### config.mk
export PLATFORM = asap7
export DESIGN_NAME = instr_sequencer
export DESIGN_NICKNAME = d
export VERILOG_FILES = /design/src/rtl/instr_sequencer.sv
export SDC_FILE = /design/constraint.sdc
export NUM_CORES = 1
export LEC_CHECK = 0
export BUFFER_PORTS_ARGS = -buffer_cell BUFx2_ASAP7_75t_R
export CELL_PAD_IN_SITES_DETAIL_PLACEMENT = 0
export CELL_PAD_IN_SITES_GLOBAL_PLACEMENT = 1
export CORE_MARGIN = 2
export CORE_UTILIZATION = 44
export CORNER = TC
export DETAILED_ROUTE_END_ITERATION = 16
export HOLD_SLACK_MARGIN = 3.0
export PLACE_DENSITY = 0.8
export SLEW_MARGIN = 20
export SYNTH_ARGS = -nofsm -noshare
export SYNTH_HDL_FRONTEND = slang
export SYNTH_SLANG_ARGS = --single-unit
export TNS_END_PERCENT = 10
### constraint.sdc
# times in ps, capacitances in fF
create_clock -name clk -period 381 [get_ports clk]
set_clock_uncertainty 20 [all_clocks]
set_input_delay 57.15 -clock clk [delete_from_list [all_inputs] [get_ports clk]]
set_output_delay 57.15 -clock clk [all_outputs]
set_load 5 [all_outputs]
### src/rtl/instr_sequencer.sv
`timescale 1ns/1ps
// Multi-cycle control FSM for the piRISC RV32I core: fetch handshake, opcode
// decode, execute, optional data-memory access and commit with retire count.
module instr_sequencer #(
  parameter int DWIDTH = 32
) (
  input  logic              clk,
  input  logic              reset,
  input  logic [31:0]       instr,
  output logic              imem_req,
  input  logic              imem_ack,
  input  logic              comparator,
  output logic              dmem_req,
  output logic              dmem_we,
  input  logic              dmem_ack,
  output logic              ir_en,
  output logic              alu_src,
  output logic              alu_pc,
  output logic [1:0]        wb_select,
  output logic              rf_we,
  output logic              pc_en,
  output logic [1:0]        pc_select,
  output logic              illegal,
  output logic [DWIDTH-1:0] instret
);

  typedef enum logic [2:0] {
    S_FETCH, S_DECODE, S_EXECUTE, S_MEMORY, S_COMMIT, S_TRAP
  } state_e;

  typedef enum logic [3:0] {
    C_R, C_I, C_LOAD, C_STORE, C_BRANCH, C_JAL, C_JALR, C_LUI, C_AUIPC, C_BAD
  } class_e;

  function automatic class_e classify(input logic [6:0] op);
    case (op)
      7'b0110011: return C_R;
      7'b0010011: return C_I;
      7'b0000011: return C_LOAD;
      7'b0100011: return C_STORE;
      7'b1100011: return C_BRANCH;
      7'b1101111: return C_JAL;
      7'b1100111: return C_JALR;
      7'b0110111: return C_LUI;
      7'b0010111: return C_AUIPC;
      default:    return C_BAD;
    endcase
  endfunction

  function automatic logic uses_imm_f(input class_e c);
    return (c == C_I) || (c == C_LOAD) || (c == C_STORE) || (c == C_JALR) || (c == C_AUIPC);
  endfunction

  function automatic logic writes_rd_f(input class_e c);
    return !((c == C_STORE) || (c == C_BRANCH));
  endfunction

  function automatic logic [1:0] pc_sel_f(input class_e c, input logic tk);
    case (c)
      C_BRANCH: return tk ? 2'b01 : 2'b00;
      C_JAL:    return 2'b10;
      C_JALR:   return 2'b11;
      default:  return 2'b00;
    endcase
  endfunction

  function automatic logic [1:0] wb_sel_f(input class_e c);
    case (c)
      C_LOAD:        return 2'b01;
      C_JAL, C_JALR: return 2'b10;
      C_LUI:         return 2'b11;
      default:       return 2'b00;
    endcase
  endfunction

  state_e              state_q;
  class_e              cls_q;
  class_e              cls_d;
  logic [6:0]          opcode_q;
  logic                rd_nz_q;
  logic                taken_q;
  logic                imem_req_q, dmem_req_q, dmem_we_q;
  logic                alu_src_q, alu_pc_q, rf_we_q, pc_en_q, illegal_q;
  logic [1:0]          wb_select_q, pc_select_q;
  logic [DWIDTH-1:0]   instret_q;
  logic                is_mem;
  logic                go_commit_d;
  logic                commit_tk_d;
  logic                unused_instr_hi;

  assign cls_d  = classify(opcode_q);
  assign is_mem = (cls_q == C_LOAD) || (cls_q == C_STORE);
  // Branch outcome is taken straight from the comparator when EXECUTE commits directly.
  assign commit_tk_d = (state_q == S_EXECUTE) ? comparator : taken_q;
  assign go_commit_d = ((state_q == S_EXECUTE) && !is_mem) ||
                       ((state_q == S_MEMORY) && dmem_ack);
  assign unused_instr_hi = ^instr[31:12];

  always_ff @(posedge clk or negedge reset) begin
    if (!reset) begin
      state_q     <= S_FETCH;
      cls_q       <= C_R;
      opcode_q    <= 7'd0;
      rd_nz_q     <= 1'b0;
      taken_q     <= 1'b0;
      imem_req_q  <= 1'b0;
      dmem_req_q  <= 1'b0;
      dmem_we_q   <= 1'b0;
      alu_src_q   <= 1'b0;
      alu_pc_q    <= 1'b0;
      rf_we_q     <= 1'b0;
      pc_en_q     <= 1'b0;
      illegal_q   <= 1'b0;
      wb_select_q <= 2'b00;
      pc_select_q <= 2'b00;
      instret_q   <= '0;
    end else begin
      imem_req_q  <= 1'b0;
      dmem_req_q  <= 1'b0;
      dmem_we_q   <= 1'b0;
      alu_src_q   <= 1'b0;
      alu_pc_q    <= 1'b0;
      rf_we_q     <= 1'b0;
      pc_en_q     <= 1'b0;
      wb_select_q <= 2'b00;
      pc_select_q <= 2'b00;
      case (state_q)
        S_FETCH: begin
          if (imem_req_q && imem_ack) begin
            opcode_q <= instr[6:0];
            rd_nz_q  <= |instr[11:7];
            state_q  <= S_DECODE;
          end else begin
            imem_req_q <= 1'b1;
          end
        end
        S_DECODE: begin
          cls_q <= cls_d;
          if (cls_d == C_BAD) begin
            illegal_q <= 1'b1;
            state_q   <= S_TRAP;
          end else begin
            alu_src_q <= uses_imm_f(cls_d);
            alu_pc_q  <= (cls_d == C_AUIPC);
            state_q   <= S_EXECUTE;
          end
        end
        S_EXECUTE: begin
          if (cls_q == C_BRANCH) taken_q <= comparator;
          if (is_mem) begin
            dmem_req_q <= 1'b1;
            dmem_we_q  <= (cls_q == C_STORE);
            alu_src_q  <= 1'b1;
            state_q    <= S_MEMORY;
          end else begin
            state_q <= S_COMMIT;
          end
        end
        S_MEMORY: begin
          if (dmem_ack) begin
            state_q <= S_COMMIT;
          end else begin
            dmem_req_q <= 1'b1;
            dmem_we_q  <= (cls_q == C_STORE);
            alu_src_q  <= 1'b1;
          end
        end
        S_COMMIT: begin
          imem_req_q <= 1'b1;
          state_q    <= S_FETCH;
        end
        S_TRAP:  state_q <= S_TRAP;
        default: state_q <= S_FETCH;
      endcase
      if (go_commit_d) begin
        pc_en_q     <= 1'b1;
        pc_select_q <= pc_sel_f(cls_q, commit_tk_d);
        rf_we_q     <= writes_rd_f(cls_q) && rd_nz_q;
        wb_select_q <= wb_sel_f(cls_q);
        instret_q   <= instret_q + DWIDTH'(1);
      end
    end
  end

  assign imem_req  = imem_req_q;
  assign ir_en     = imem_req_q && imem_ack;
  assign dmem_req  = dmem_req_q;
  assign dmem_we   = dmem_we_q;
  assign alu_src   = alu_src_q;
  assign alu_pc    = alu_pc_q;
  assign wb_select = wb_select_q;
  assign rf_we     = rf_we_q;
  assign pc_en     = pc_en_q;
  assign pc_select = pc_select_q;
  assign illegal   = illegal_q;
  assign instret   = instret_q;

endmodule

==> results of run 1 <==
## per-stage QoR
step	hold WS, ps	worst slack, ps
floorplan	16.0	47.4
global placement	49.5	23.3
detailed placement	49.4	18.3
CTS	3.94	17.1
finish	9.57	18.6
global route	3.37	7.91
## cell type report
| type | count | share of cell area |
|---|---|---|
| Clock buffer | 14 | 0.0265 |
| Clock inverter | 2 | 0.00255 |
| Inverter | 57 | 0.0436 |
| Multi-Input combinational cell | 175 | 0.334 |
| Sequential cell | 60 | 0.397 |
| Tap cell | 72 | 0.0367 |
| Tie cell | 60 | 0.0458 |
| Timing Repair Buffer | 82 | 0.114 |
## routing by layer
layer  wire length (um)  up-vias  share of wire  GRT usage
M7                    0        -              0          0
M6                    0        0              0          0
M5                   38        0          0.044     0.0219
M4                   65       41          0.074     0.0204
M3                  432      147           0.49      0.111
M2                  338     1730           0.39      0.114
M1                    -     1223              -          -
## registers in the layout, summed over array words and instances (netlist names)
name       count
taken_q        1
cls_q          4
imem_req       1
instret       32
wb_select      2
alu_src        1
dmem_req       1
illegal        1
pc_en          1
rd_nz_q        1
dmem_we        1
pc_select      2
opcode_q       7
rf_we          1
alu_pc         1
state_q        3
## power breakdown
group	internal (mW)	leakage (nW)	total, mW	switching, mW
clock network	0.0697	2.00	0.137	0.0676
logic	0.0970	26.7	0.207	0.110
registers	0.191	10.5	0.229	0.0373
## synthesized netlist by cell type, types with 2 or more instances
| cell type | number |
|---|---|
| OA21x2 | 4 |
| AND2x2 | 8 |
| DFFASRHQNx1 | 60 |
| OR2x2 | 4 |
| OAI21x1 | 2 |
| OA211x2 | 3 |
| AND4x1 | 13 |
| NOR2x1 | 19 |
| AO21x1 | 20 |
| NOR3x1 | 3 |
| OR5x1 | 7 |
| BUFx2 | 8 |
| OR4x1 | 17 |
| OR3x1 | 13 |
| AND3x1 | 17 |
| NAND2x1 | 7 |
| XNOR2x1 | 3 |
| XNOR2x2 | 28 |
| INVx1 | 57 |
## how the worst max path moves through the flow
stage,start,endpoint,depth (start not counted)
2_1_floorplan,instret[7]$_DFFE_PN0P_,instret[17]$_DFFE_PN0P_,6
3_3_place_gp,instret[0]$_DFFE_PN0P_,instret[14]$_DFFE_PN0P_,6
3_5_place_dp,instret[0]$_DFFE_PN0P_,instret[14]$_DFFE_PN0P_,6
4_1_cts,instret[0]$_DFFE_PN0P_,instret[14]$_DFFE_PN0P_,6
5_1_grt,instret[1]$_DFFE_PN0P_,instret[14]$_DFFE_PN0P_,6
6_report,instret[0]$_DFFE_PN0P_,instret[14]$_DFFE_PN0P_,6
## worst max-delay path, delay by kind of cell (launching register included)
kind,cells,cell delay [ps]
flip-flops,1,73
buffers and inverters,1,37
XOR/XNOR,1,15
AND/OR/NAND/NOR,4,198
## kinds of logic after synthesis
kind of cell,count (synthesis),share of synthesized area
compound gates,34,0.0774
xor+xnor,31,0.111
buf+inv,67,0.0732
flops,60,0.503
other cells,1,0.000968
simple gates,110,0.234
==> results.md, run 1 <==
* Yosys top cell by area: DFFASRHQNx1
* Core Area at 97.6 um^2
* HP Class: in2reg
* Commonest non-fill, non-tap cell in the layout: BUFx2
* Min Tclk post-route at 362 ps
* Hold path cells at 3
* # setup viols final at 0
* Nets at 482
* Post-synthesis sequential area ratio at 0.503
* Area after DPL at 54.7 um^2
* Mapped Cells at 303
* Die Height at 14.1 um
* Share of layout cells above drive strength 1 at 0.327
* Hold Path End: opcode_q[3]$_DFFE_PN0P_
* Max Clk Rate at 2.76 GHz
* Status: finished, final reports clean
* All-layer global routing usage at 0.0548
* Most frequent cells in the layout: BUFx2 (83), DFFASRHQNx1 (60), TIEHIx1 (60)
* Dominant synthesized flop cell: DFFASRHQNx1
* Setup repair bufs after CTS at 0
* Fraction of registers with async set/reset at 1.00
* Synthesized flop and latch total at 60
* Via density at 6.02
* Area delta synth->final at 26.6%
* Critical Path RT at 405 ps
* Final Total Pwr at 573 uW
* Leak pwr at 39.2 nW
* Distinct cells, synth at 29
* Final WL at 873 um
* Number of global-route vias before repair at 3007
* Final ANT Viol Nets at 0
* Final std cells w/o fill at 522
* Reg2reg setup slack at 19 ps
* Final instance area at 57.2 um^2
* DIE WIDTH at 14.1 um
* N_diodes at 0
* Mean Syn Cell Area at 0.149 um^2
* Crit path top cell by count: OR4x1
* CTS resizes at 0
* Hold wc startpoint: instr[3]
* Reg2reg start: instret[0]$_DFFE_PN0P_
* Via count at 3141
* Inserted Clock Buffers at 9
* CTS tree: done
* Port-buffer cells at 61
* Slew @ Worst Pin at 142 ps
* Fin. max-slew vios at 0
* CP Capture Type: flop
* Grt ovf at 0
* Sink Count at 60
* Yosys warning total at 1
* Placed cells at 494
* Detailed placer's ending HPWL at 682 um
* DRC errors left at 0
* Maxcap violations at 0
* Cts hold-fix bufs at 11
* Post-Synthesis Cell Area at 45.2 um^2
* CTS H-tree lvls at 3
* Hold Fails Final Rpt at 0
* Synth area leaders: DFFASRHQNx1 (50%), XNOR2x2 (9.9%), INVx1 (5.5%)
* Kind of critical path: reg2reg
* Post-layout util at 0.586
* Fillers at 546
* RSZ-0062 raised after global routing: no
* Sequential cell area at 22.7 um^2
* Effective utilization at floorplan at 0.463
* WL/cell at 1.67 um
* Top-area cell type share of the netlist area at 0.503
* Largest net degree at the start of global routing at 26
* DR iter-0 viols at 95
* Startpoint types: flop
* Area of the multi-input gates at 19.1 um^2
* Power per cell area at 10000 nW/um^2
* IO Count at 82
* Slowest stage delay, CP at 73 ps
* Drt pass-1 iters at 2
* Crit-path cells: OR4x1, OR4x1, OR4x1, BUFx3, OR3x1, XNOR2x1
* Worst path arrival time at 386 ps
* Site row count at 36
* Clock slew at reported path FFs at 30 ps
* Tcrit/Tclk final at 0.951
* Root Buffer: BUFx2
* Die area at 200 um^2
* RR Endpoint: instret[14]$_DFFE_PN0P_
* VDD IR-drop max at 0.00245 V
* Buffer levels on the longest clock path at 2
* Worst slew margin at 0.555
* CP max-delay cell: DFFASRHQNx1
* R2r worst-path depth at 6
* First-pass GRT wire length at 1420 um
* Worst-skew pair later-pin latency at 63 ps
* Setup TNS Final at 0 ps
* Largest fanout on the critical path at 9
* GPL Wtd Cong at 0.550
(Power assumes the default switching activity.)
==> run 2: changes to the inputs <==
CORE_ASPECT_RATIO = 0.6   (was default)
CORE_UTILIZATION = 39   (was 44)
PLACE_DENSITY = 0.75   (was 0.8)
clock period = 304 ps   (was 381 ps; I/O delays follow)
==> run 2 against run 1 <==
  * Routed wire length grew 9.6%
  * Cell count grew 5.4%
  * Critical path depth is the same
  * Global-route usage is essentially flat
  * Hold slack gained 1.6 ps
  * Power grew 30%
  * The flow now finishes with violations (setup timing)
  * Largest cell class unchanged
  * Clock power grew 23%
  * Die area grew 11%
  * Sequential share of layout area shrank 1.9 points
==> results.md, run 2 (synthesis gave the netlist of run 1 again) <==
* Critical Path RT at 328 ps
* Crit path top cell by count: OR4x1
* DR iter-0 viols at 112
* Maxcap violations at 0
* Detailed placer's ending HPWL at 750 um
* Crit path launch: instret[0]$_DFFE_PN0P_
* Kind of critical path: reg2reg
* Internal power at 473 uW
* Share of layout cells above drive strength 1 at 0.382
* RSZ-0062 raised after global routing: yes
* DRC errors left at 0
* Drt pass-1 iters at 2
* IO Count at 82
* Nets at 523
* Fillers at 612
* Grt ovf at 0
* N_diodes at 0
* Via count at 3315
* Number of global-route vias before repair at 3007
* WL/cell at 1.74 um
* Clk network pwr share at 0.226
* Die Height at 12.3 um
* Violated checks: setup timing
* Effective utilization at floorplan at 0.404
* Min Tclk post-route at 322 ps
* Root Buffer: BUFx4
* Worst-skew pair later-pin latency at 61 ps
* Die area at 221 um^2
* DIE WIDTH at 17.9 um
* CTS resizes at 0
* Tcrit/Tclk final at 1.06
* Final WL at 957 um
* R2r worst-path depth at 6
* Port-buffer cells at 61
* # setup viols final at 2
* Final ANT Viol Nets at 0
* Reg2reg setup slack at -18 ps
* Critical Path Sink: instret[30]$_DFFE_PN0P_
* Inserted Clock Buffers at 9
* Crit-path cells: OR4x1, OR4x1, OR4x1, BUFx6f, OR5x1, XNOR2x2
* Core Area at 112 um^2
* Sw frac at 0.366
* Final Total Pwr at 747 uW
* Fin. max-slew vios at 0
* Power per cell area at 12400 nW/um^2
* Slew @ Worst Pin at 91.9 ps
* CTS H-tree lvls at 3
* Sequential share of power at 0.371
* Largest fanout on the critical path at 9
* Sink Count at 60
* Largest net degree at the start of global routing at 45
* Clock slew at reported path FFs at 20 ps
* RR Endpoint: instret[30]$_DFFE_PN0P_
* VDD IR-drop max at 0.00319 V
* Slowest stage delay, CP at 62 ps
* Site row count at 30
* Post-route setup slack at -17.9 ps
* Net Sw Power at 274 uW
* Worst path arrival time at 346 ps
* Max Clk Rate at 3.11 GHz
* Worst slew margin at 0.713
* Commonest non-fill, non-tap cell in the layout: BUFx2
* Hold Fails Final Rpt at 0
* CTS tree: done
* Status: finished, violations left
* Via density at 6.03
* Area delta synth->final at 32.9%
* Pre-CTS setup slack at -14.9 ps
* Leak pwr at 44.6 nW
* Buffer levels on the longest clock path at 2
* CP Capture Type: flop
* First-pass GRT wire length at 1540 um
* CP max-delay cell: DFFASRHQNx1
* All-layer global routing usage at 0.0543
* Max reg flops at 32
* Most frequent cells in the layout: BUFx2 (83), DFFASRHQNx1 (60), TIEHIx1 (60)
* Reg2reg start: instret[0]$_DFFE_PN0P_
* HP Class: in2async
* GPL Wtd Cong at 0.556
* Startpoint types: flop
* Combinational power share at 0.403
-- run 2: cell types whose count changed in the layout (fill, tap and decap cells not counted) --
cell     change
BUFx16f      -1
INVx3        -1
BUFx12f      -1
BUFx4        +9
BUFx6f       +3
BUFx10       -2
BUFx3       +33
-- run 2: critical path, delay by kind of cell (launching register included) --
family | cells | cell delay, ps
xor gates and xnor gates | 1 | 30
buffers and inverters | 1 | 23
DFF | 1 | 62
and+or+nand+nor | 4 | 169
-- run 2: worst min-delay path by stage --
stage                from                      to  slack (ps)  cells past startpoint
3_3_place_gp        reset  pc_select[1]$_DFF_PN0_          38                      1
2_1_floorplan       reset        alu_pc$_DFF_PN0_           4                      0
5_1_grt          dmem_ack       dmem_we$_DFF_PN0_          11                      3
6_report            reset     taken_q$_DFFE_PN0P_          11                      4
3_5_place_dp        reset  pc_select[1]$_DFF_PN0_          38                      1
4_1_cts        comparator     taken_q$_DFFE_PN0P_           4                      3
-- run 2: what timing repair did --
item	in CTS	in global routing
hold endpoints to repair	24	1
setup buffers	2	0
pin swaps	1	3
setup endpoints to repair	6	11
hold buffers	18	1
-- run 2: power groups by stage --
stage | logic (mW) | clock network, mW | registers, mW
5_1_grt | 0.317 | 0.179 | 0.281
2_1_floorplan | 0.230 | 0 | 0.276
3_5_place_dp | 0.296 | 0 | 0.283
3_3_place_gp | 0.295 | 0 | 0.282
4_1_cts | 0.301 | 0.172 | 0.278
6_report | 0.301 | 0.169 | 0.277
-- run 2: cell type report --
cell class              instances  area (um^2)  share of cell area
repair buffers                123         9.77               0.163
well taps                      60         1.75              0.0291
inverters                      57         2.49              0.0415
multi-input cells             175         19.1               0.318
flip-flops and latches         60         22.7               0.379
tie cells                      60         2.62              0.0437
clock buffers                  14         1.52              0.0252
clock inverters                 1       0.0729             0.00121
-- run 2: per-stage QoR --
stage	utilization	instances	area (um^2)	setup TNS, ps	hold WS, ps
final	0.536	550	60.1	-35.2	11.2
after global placement	0.508	514	56.9	-29.9	38.2
after detailed placement	0.508	514	56.9	-32.6	38.1
after global routing	0.536	550	60.1	-83.9	11.1
after CTS	0.536	549	60.0	-43.1	3.51
after floorplan	-	362	47.8	-182	4.44
-- run 2: routing by layer --
layer  part of all wire  global-route usage  routed length [um]  vias to the layer above
M1                    -                   -                   -                     1303
M2                 0.47               0.138                 451                     1798
M3                 0.39              0.0844                 369                      182
M4                 0.11              0.0300                 104                       32
M5                0.032              0.0157                  31                        0
M6                    0                   0                   0                        0
M7                    0                   0                   0                        -
==> run 3: changes to the inputs <==
CORE_UTILIZATION = 40   (was 39)
CTS_BUF_LIST = BUFx8_ASAP7_75t_R   (was default)
PLACE_DENSITY = 0.77   (was 0.75)
==> run 3 against run 2 <==
  * The flow still finishes with violations (setup timing)
  * Die area is 1.8% lower
  * Power rose by 5.5%
  * Hold slack lost 2.3 ps
  * Via count up 0.36%
  * Sequential share of layout area rose by 0.14 points
  * Core utilization rose by 2.3 points
  * Setup slack better by 4.4 ps
  * Critical path depth shrank 1
  * Sequential cell count unchanged
  * Design area down 0.36%
  * Routed wire length shrank 0.52%
  * Critical endpoint is now instret[26]$_DFFE_PN0P_
  * Highest routed layer unchanged
==> results.md, run 3 (synthesis gave the netlist of run 1 again) <==
* Slew @ Worst Pin at 88.3 ps
* CTS H-tree lvls at 3
* Core Area at 107 um^2
* CTS tree: done
* Fillers at 619
* HP Class: in2reg
* Post-route setup slack at -13.5 ps
* GPL Wtd Cong at 0.558
* WL M3 at 380 um
* Max Clk Rate at 3.15 GHz
* Kind of critical path: reg2reg
* First-pass GRT wire length at 1540 um
* M4 routed WL at 117 um
* DRC errors left at 0
* Setup TNS Final at -56.5 ps
* Number of global-route vias before repair at 3009
* Worst-skew pair later-pin latency at 53 ps
* Sink Count at 60
* Power per cell area at 13200 nW/um^2
* Via density at 6.17
* Clock slew at reported path FFs at 15 ps
* Via count at 3327
* Area of the multi-input gates at 19.1 um^2
* Min Tclk post-route at 318 ps
* Nets at 514
* Die Height at 12.2 um
* Port-buffer cells at 61
* Site row count at 29
* VDD IR-drop max at 0.00393 V
* Worst slew margin at 0.724
* Buffer levels on the longest clock path at 2
* Commonest non-fill, non-tap cell in the layout: BUFx2
* Largest net degree at the start of global routing at 27
* N_diodes at 0
* Inserted Clock Buffers at 9
* IO Count at 82
* Startpoint types: flop
* Most frequent cells in the layout: BUFx2 (71), DFFASRHQNx1 (60), TIEHIx1 (60)
* Root Buffer: BUFx8
* CP Capture Type: flop
* Status: finished, violations left
* Hold Fails Final Rpt at 0
* Drt pass-1 iters at 4
* DIE WIDTH at 17.7 um
* Reg2reg setup slack at -14 ps
* # setup viols final at 9
* All-layer global routing usage at 0.0554
* RSZ-0062 raised after global routing: yes
* DR iter-0 viols at 118
* Placed cells at 510
* Tcrit/Tclk final at 1.04
* Grt ovf at 0
* M2 wire length at 424 um
* Area delta synth->final at 32.4%
* Share of layout cells above drive strength 1 at 0.368
* Die area at 217 um^2
* Maxcap violations at 0
* Effective utilization at floorplan at 0.423
* Detailed placer's ending HPWL at 753 um
* Final ANT Viol Nets at 0
* WL/cell at 1.77 um
* Worst path arrival time at 332 ps
* Fin. max-slew vios at 0
* Final WL at 952 um
* Pre-CTS setup slack at -24.3 ps
* Final std cells w/o fill at 539
* Leak pwr at 44.7 nW
* Violated checks: setup timing
* Max reg flops at 32
* Critical Path RT at 319 ps
* Sequential cell area at 22.7 um^2
* Largest fanout on the critical path at 8
## run 3: cell types whose count changed in the layout (fill, tap and decap cells not counted), moves of 2 or more
cell and delta:
BUFx2 -12, INVx2 +2, BUFx8 +10, BUFx4 -9, INVx1 +2
## run 3: power by group
group,internal [mW],switching [mW],leakage (nW)
clock,0.125,0.0848,2.78
sequential,0.242,0.0417,10.5
combinational,0.143,0.152,31.4
## run 3: path summary, 6_finish.rpt
path                                        startpoint  cells past startpoint                 endpoint
max in group asynchronous                        reset                      3   instret[7]$_DFFE_PN0P_
worst max register to register  instret[3]$_DFFE_PN0P_                      5  instret[26]$_DFFE_PN0P_
min in group asynchronous                        reset                      3     cls_q[2]$_DFFE_PN0P_
worst max-delay path            instret[3]$_DFFE_PN0P_                      5  instret[26]$_DFFE_PN0P_
worst min-delay path                          instr[6]                      3  opcode_q[6]$_DFFE_PN0P_
worst min register to register     rd_nz_q$_DFFE_PN0P_                      2          rf_we$_DFF_PN0_
## run 3: worst max-delay path, cell delays in order (launching register included)
cell	delay, ps
DFFASRHQNx1	61
OR4x1	45
OR4x1	40
OR4x2	56
OR5x1	46
XNOR2x2	30
## run 3: layout make-up
class	count	area share
repair buffers	114	0.151
clock buffers	11	0.0322
clock inverters	4	0.00341
well taps	58	0.0283
flip-flops and latches	60	0.380
inverters	57	0.0417
tie cells	60	0.0438
multi-input cells	175	0.319
## run 3: repair_timing
action	in CTS	in global routing
setup buffers	3	1
pin swaps	9	4
setup endpoints to repair	12	12
hold buffers	10	0
resized for setup	1	0
endpoints found under the hold margin	23	0
## run 3: metal layers
metal	global-route usage	up-vias	part of all wire
M1	-	1286	-
M2	0.138	1815	0.45
M3	0.0894	191	0.40
M4	0.0296	35	0.12
M5	0.0161	0	0.032
M6	0	0	0
M7	0	-	0
## run 3: stage by stage
stage / util / power (mW) / instance area, um^2 / hold WS (ps)
2_1_floorplan: - / 0.506 / 47.8 / 4.44
3_3_place_gp: 0.529 / 0.570 / 56.6 / 36.6
3_5_place_dp: 0.529 / 0.572 / 56.6 / 36.8
4_1_cts: 0.559 / 0.788 / 59.8 / 8.53
5_1_grt: 0.559 / 0.818 / 59.9 / 7.22
6_report: 0.559 / 0.788 / 59.9 / 8.91
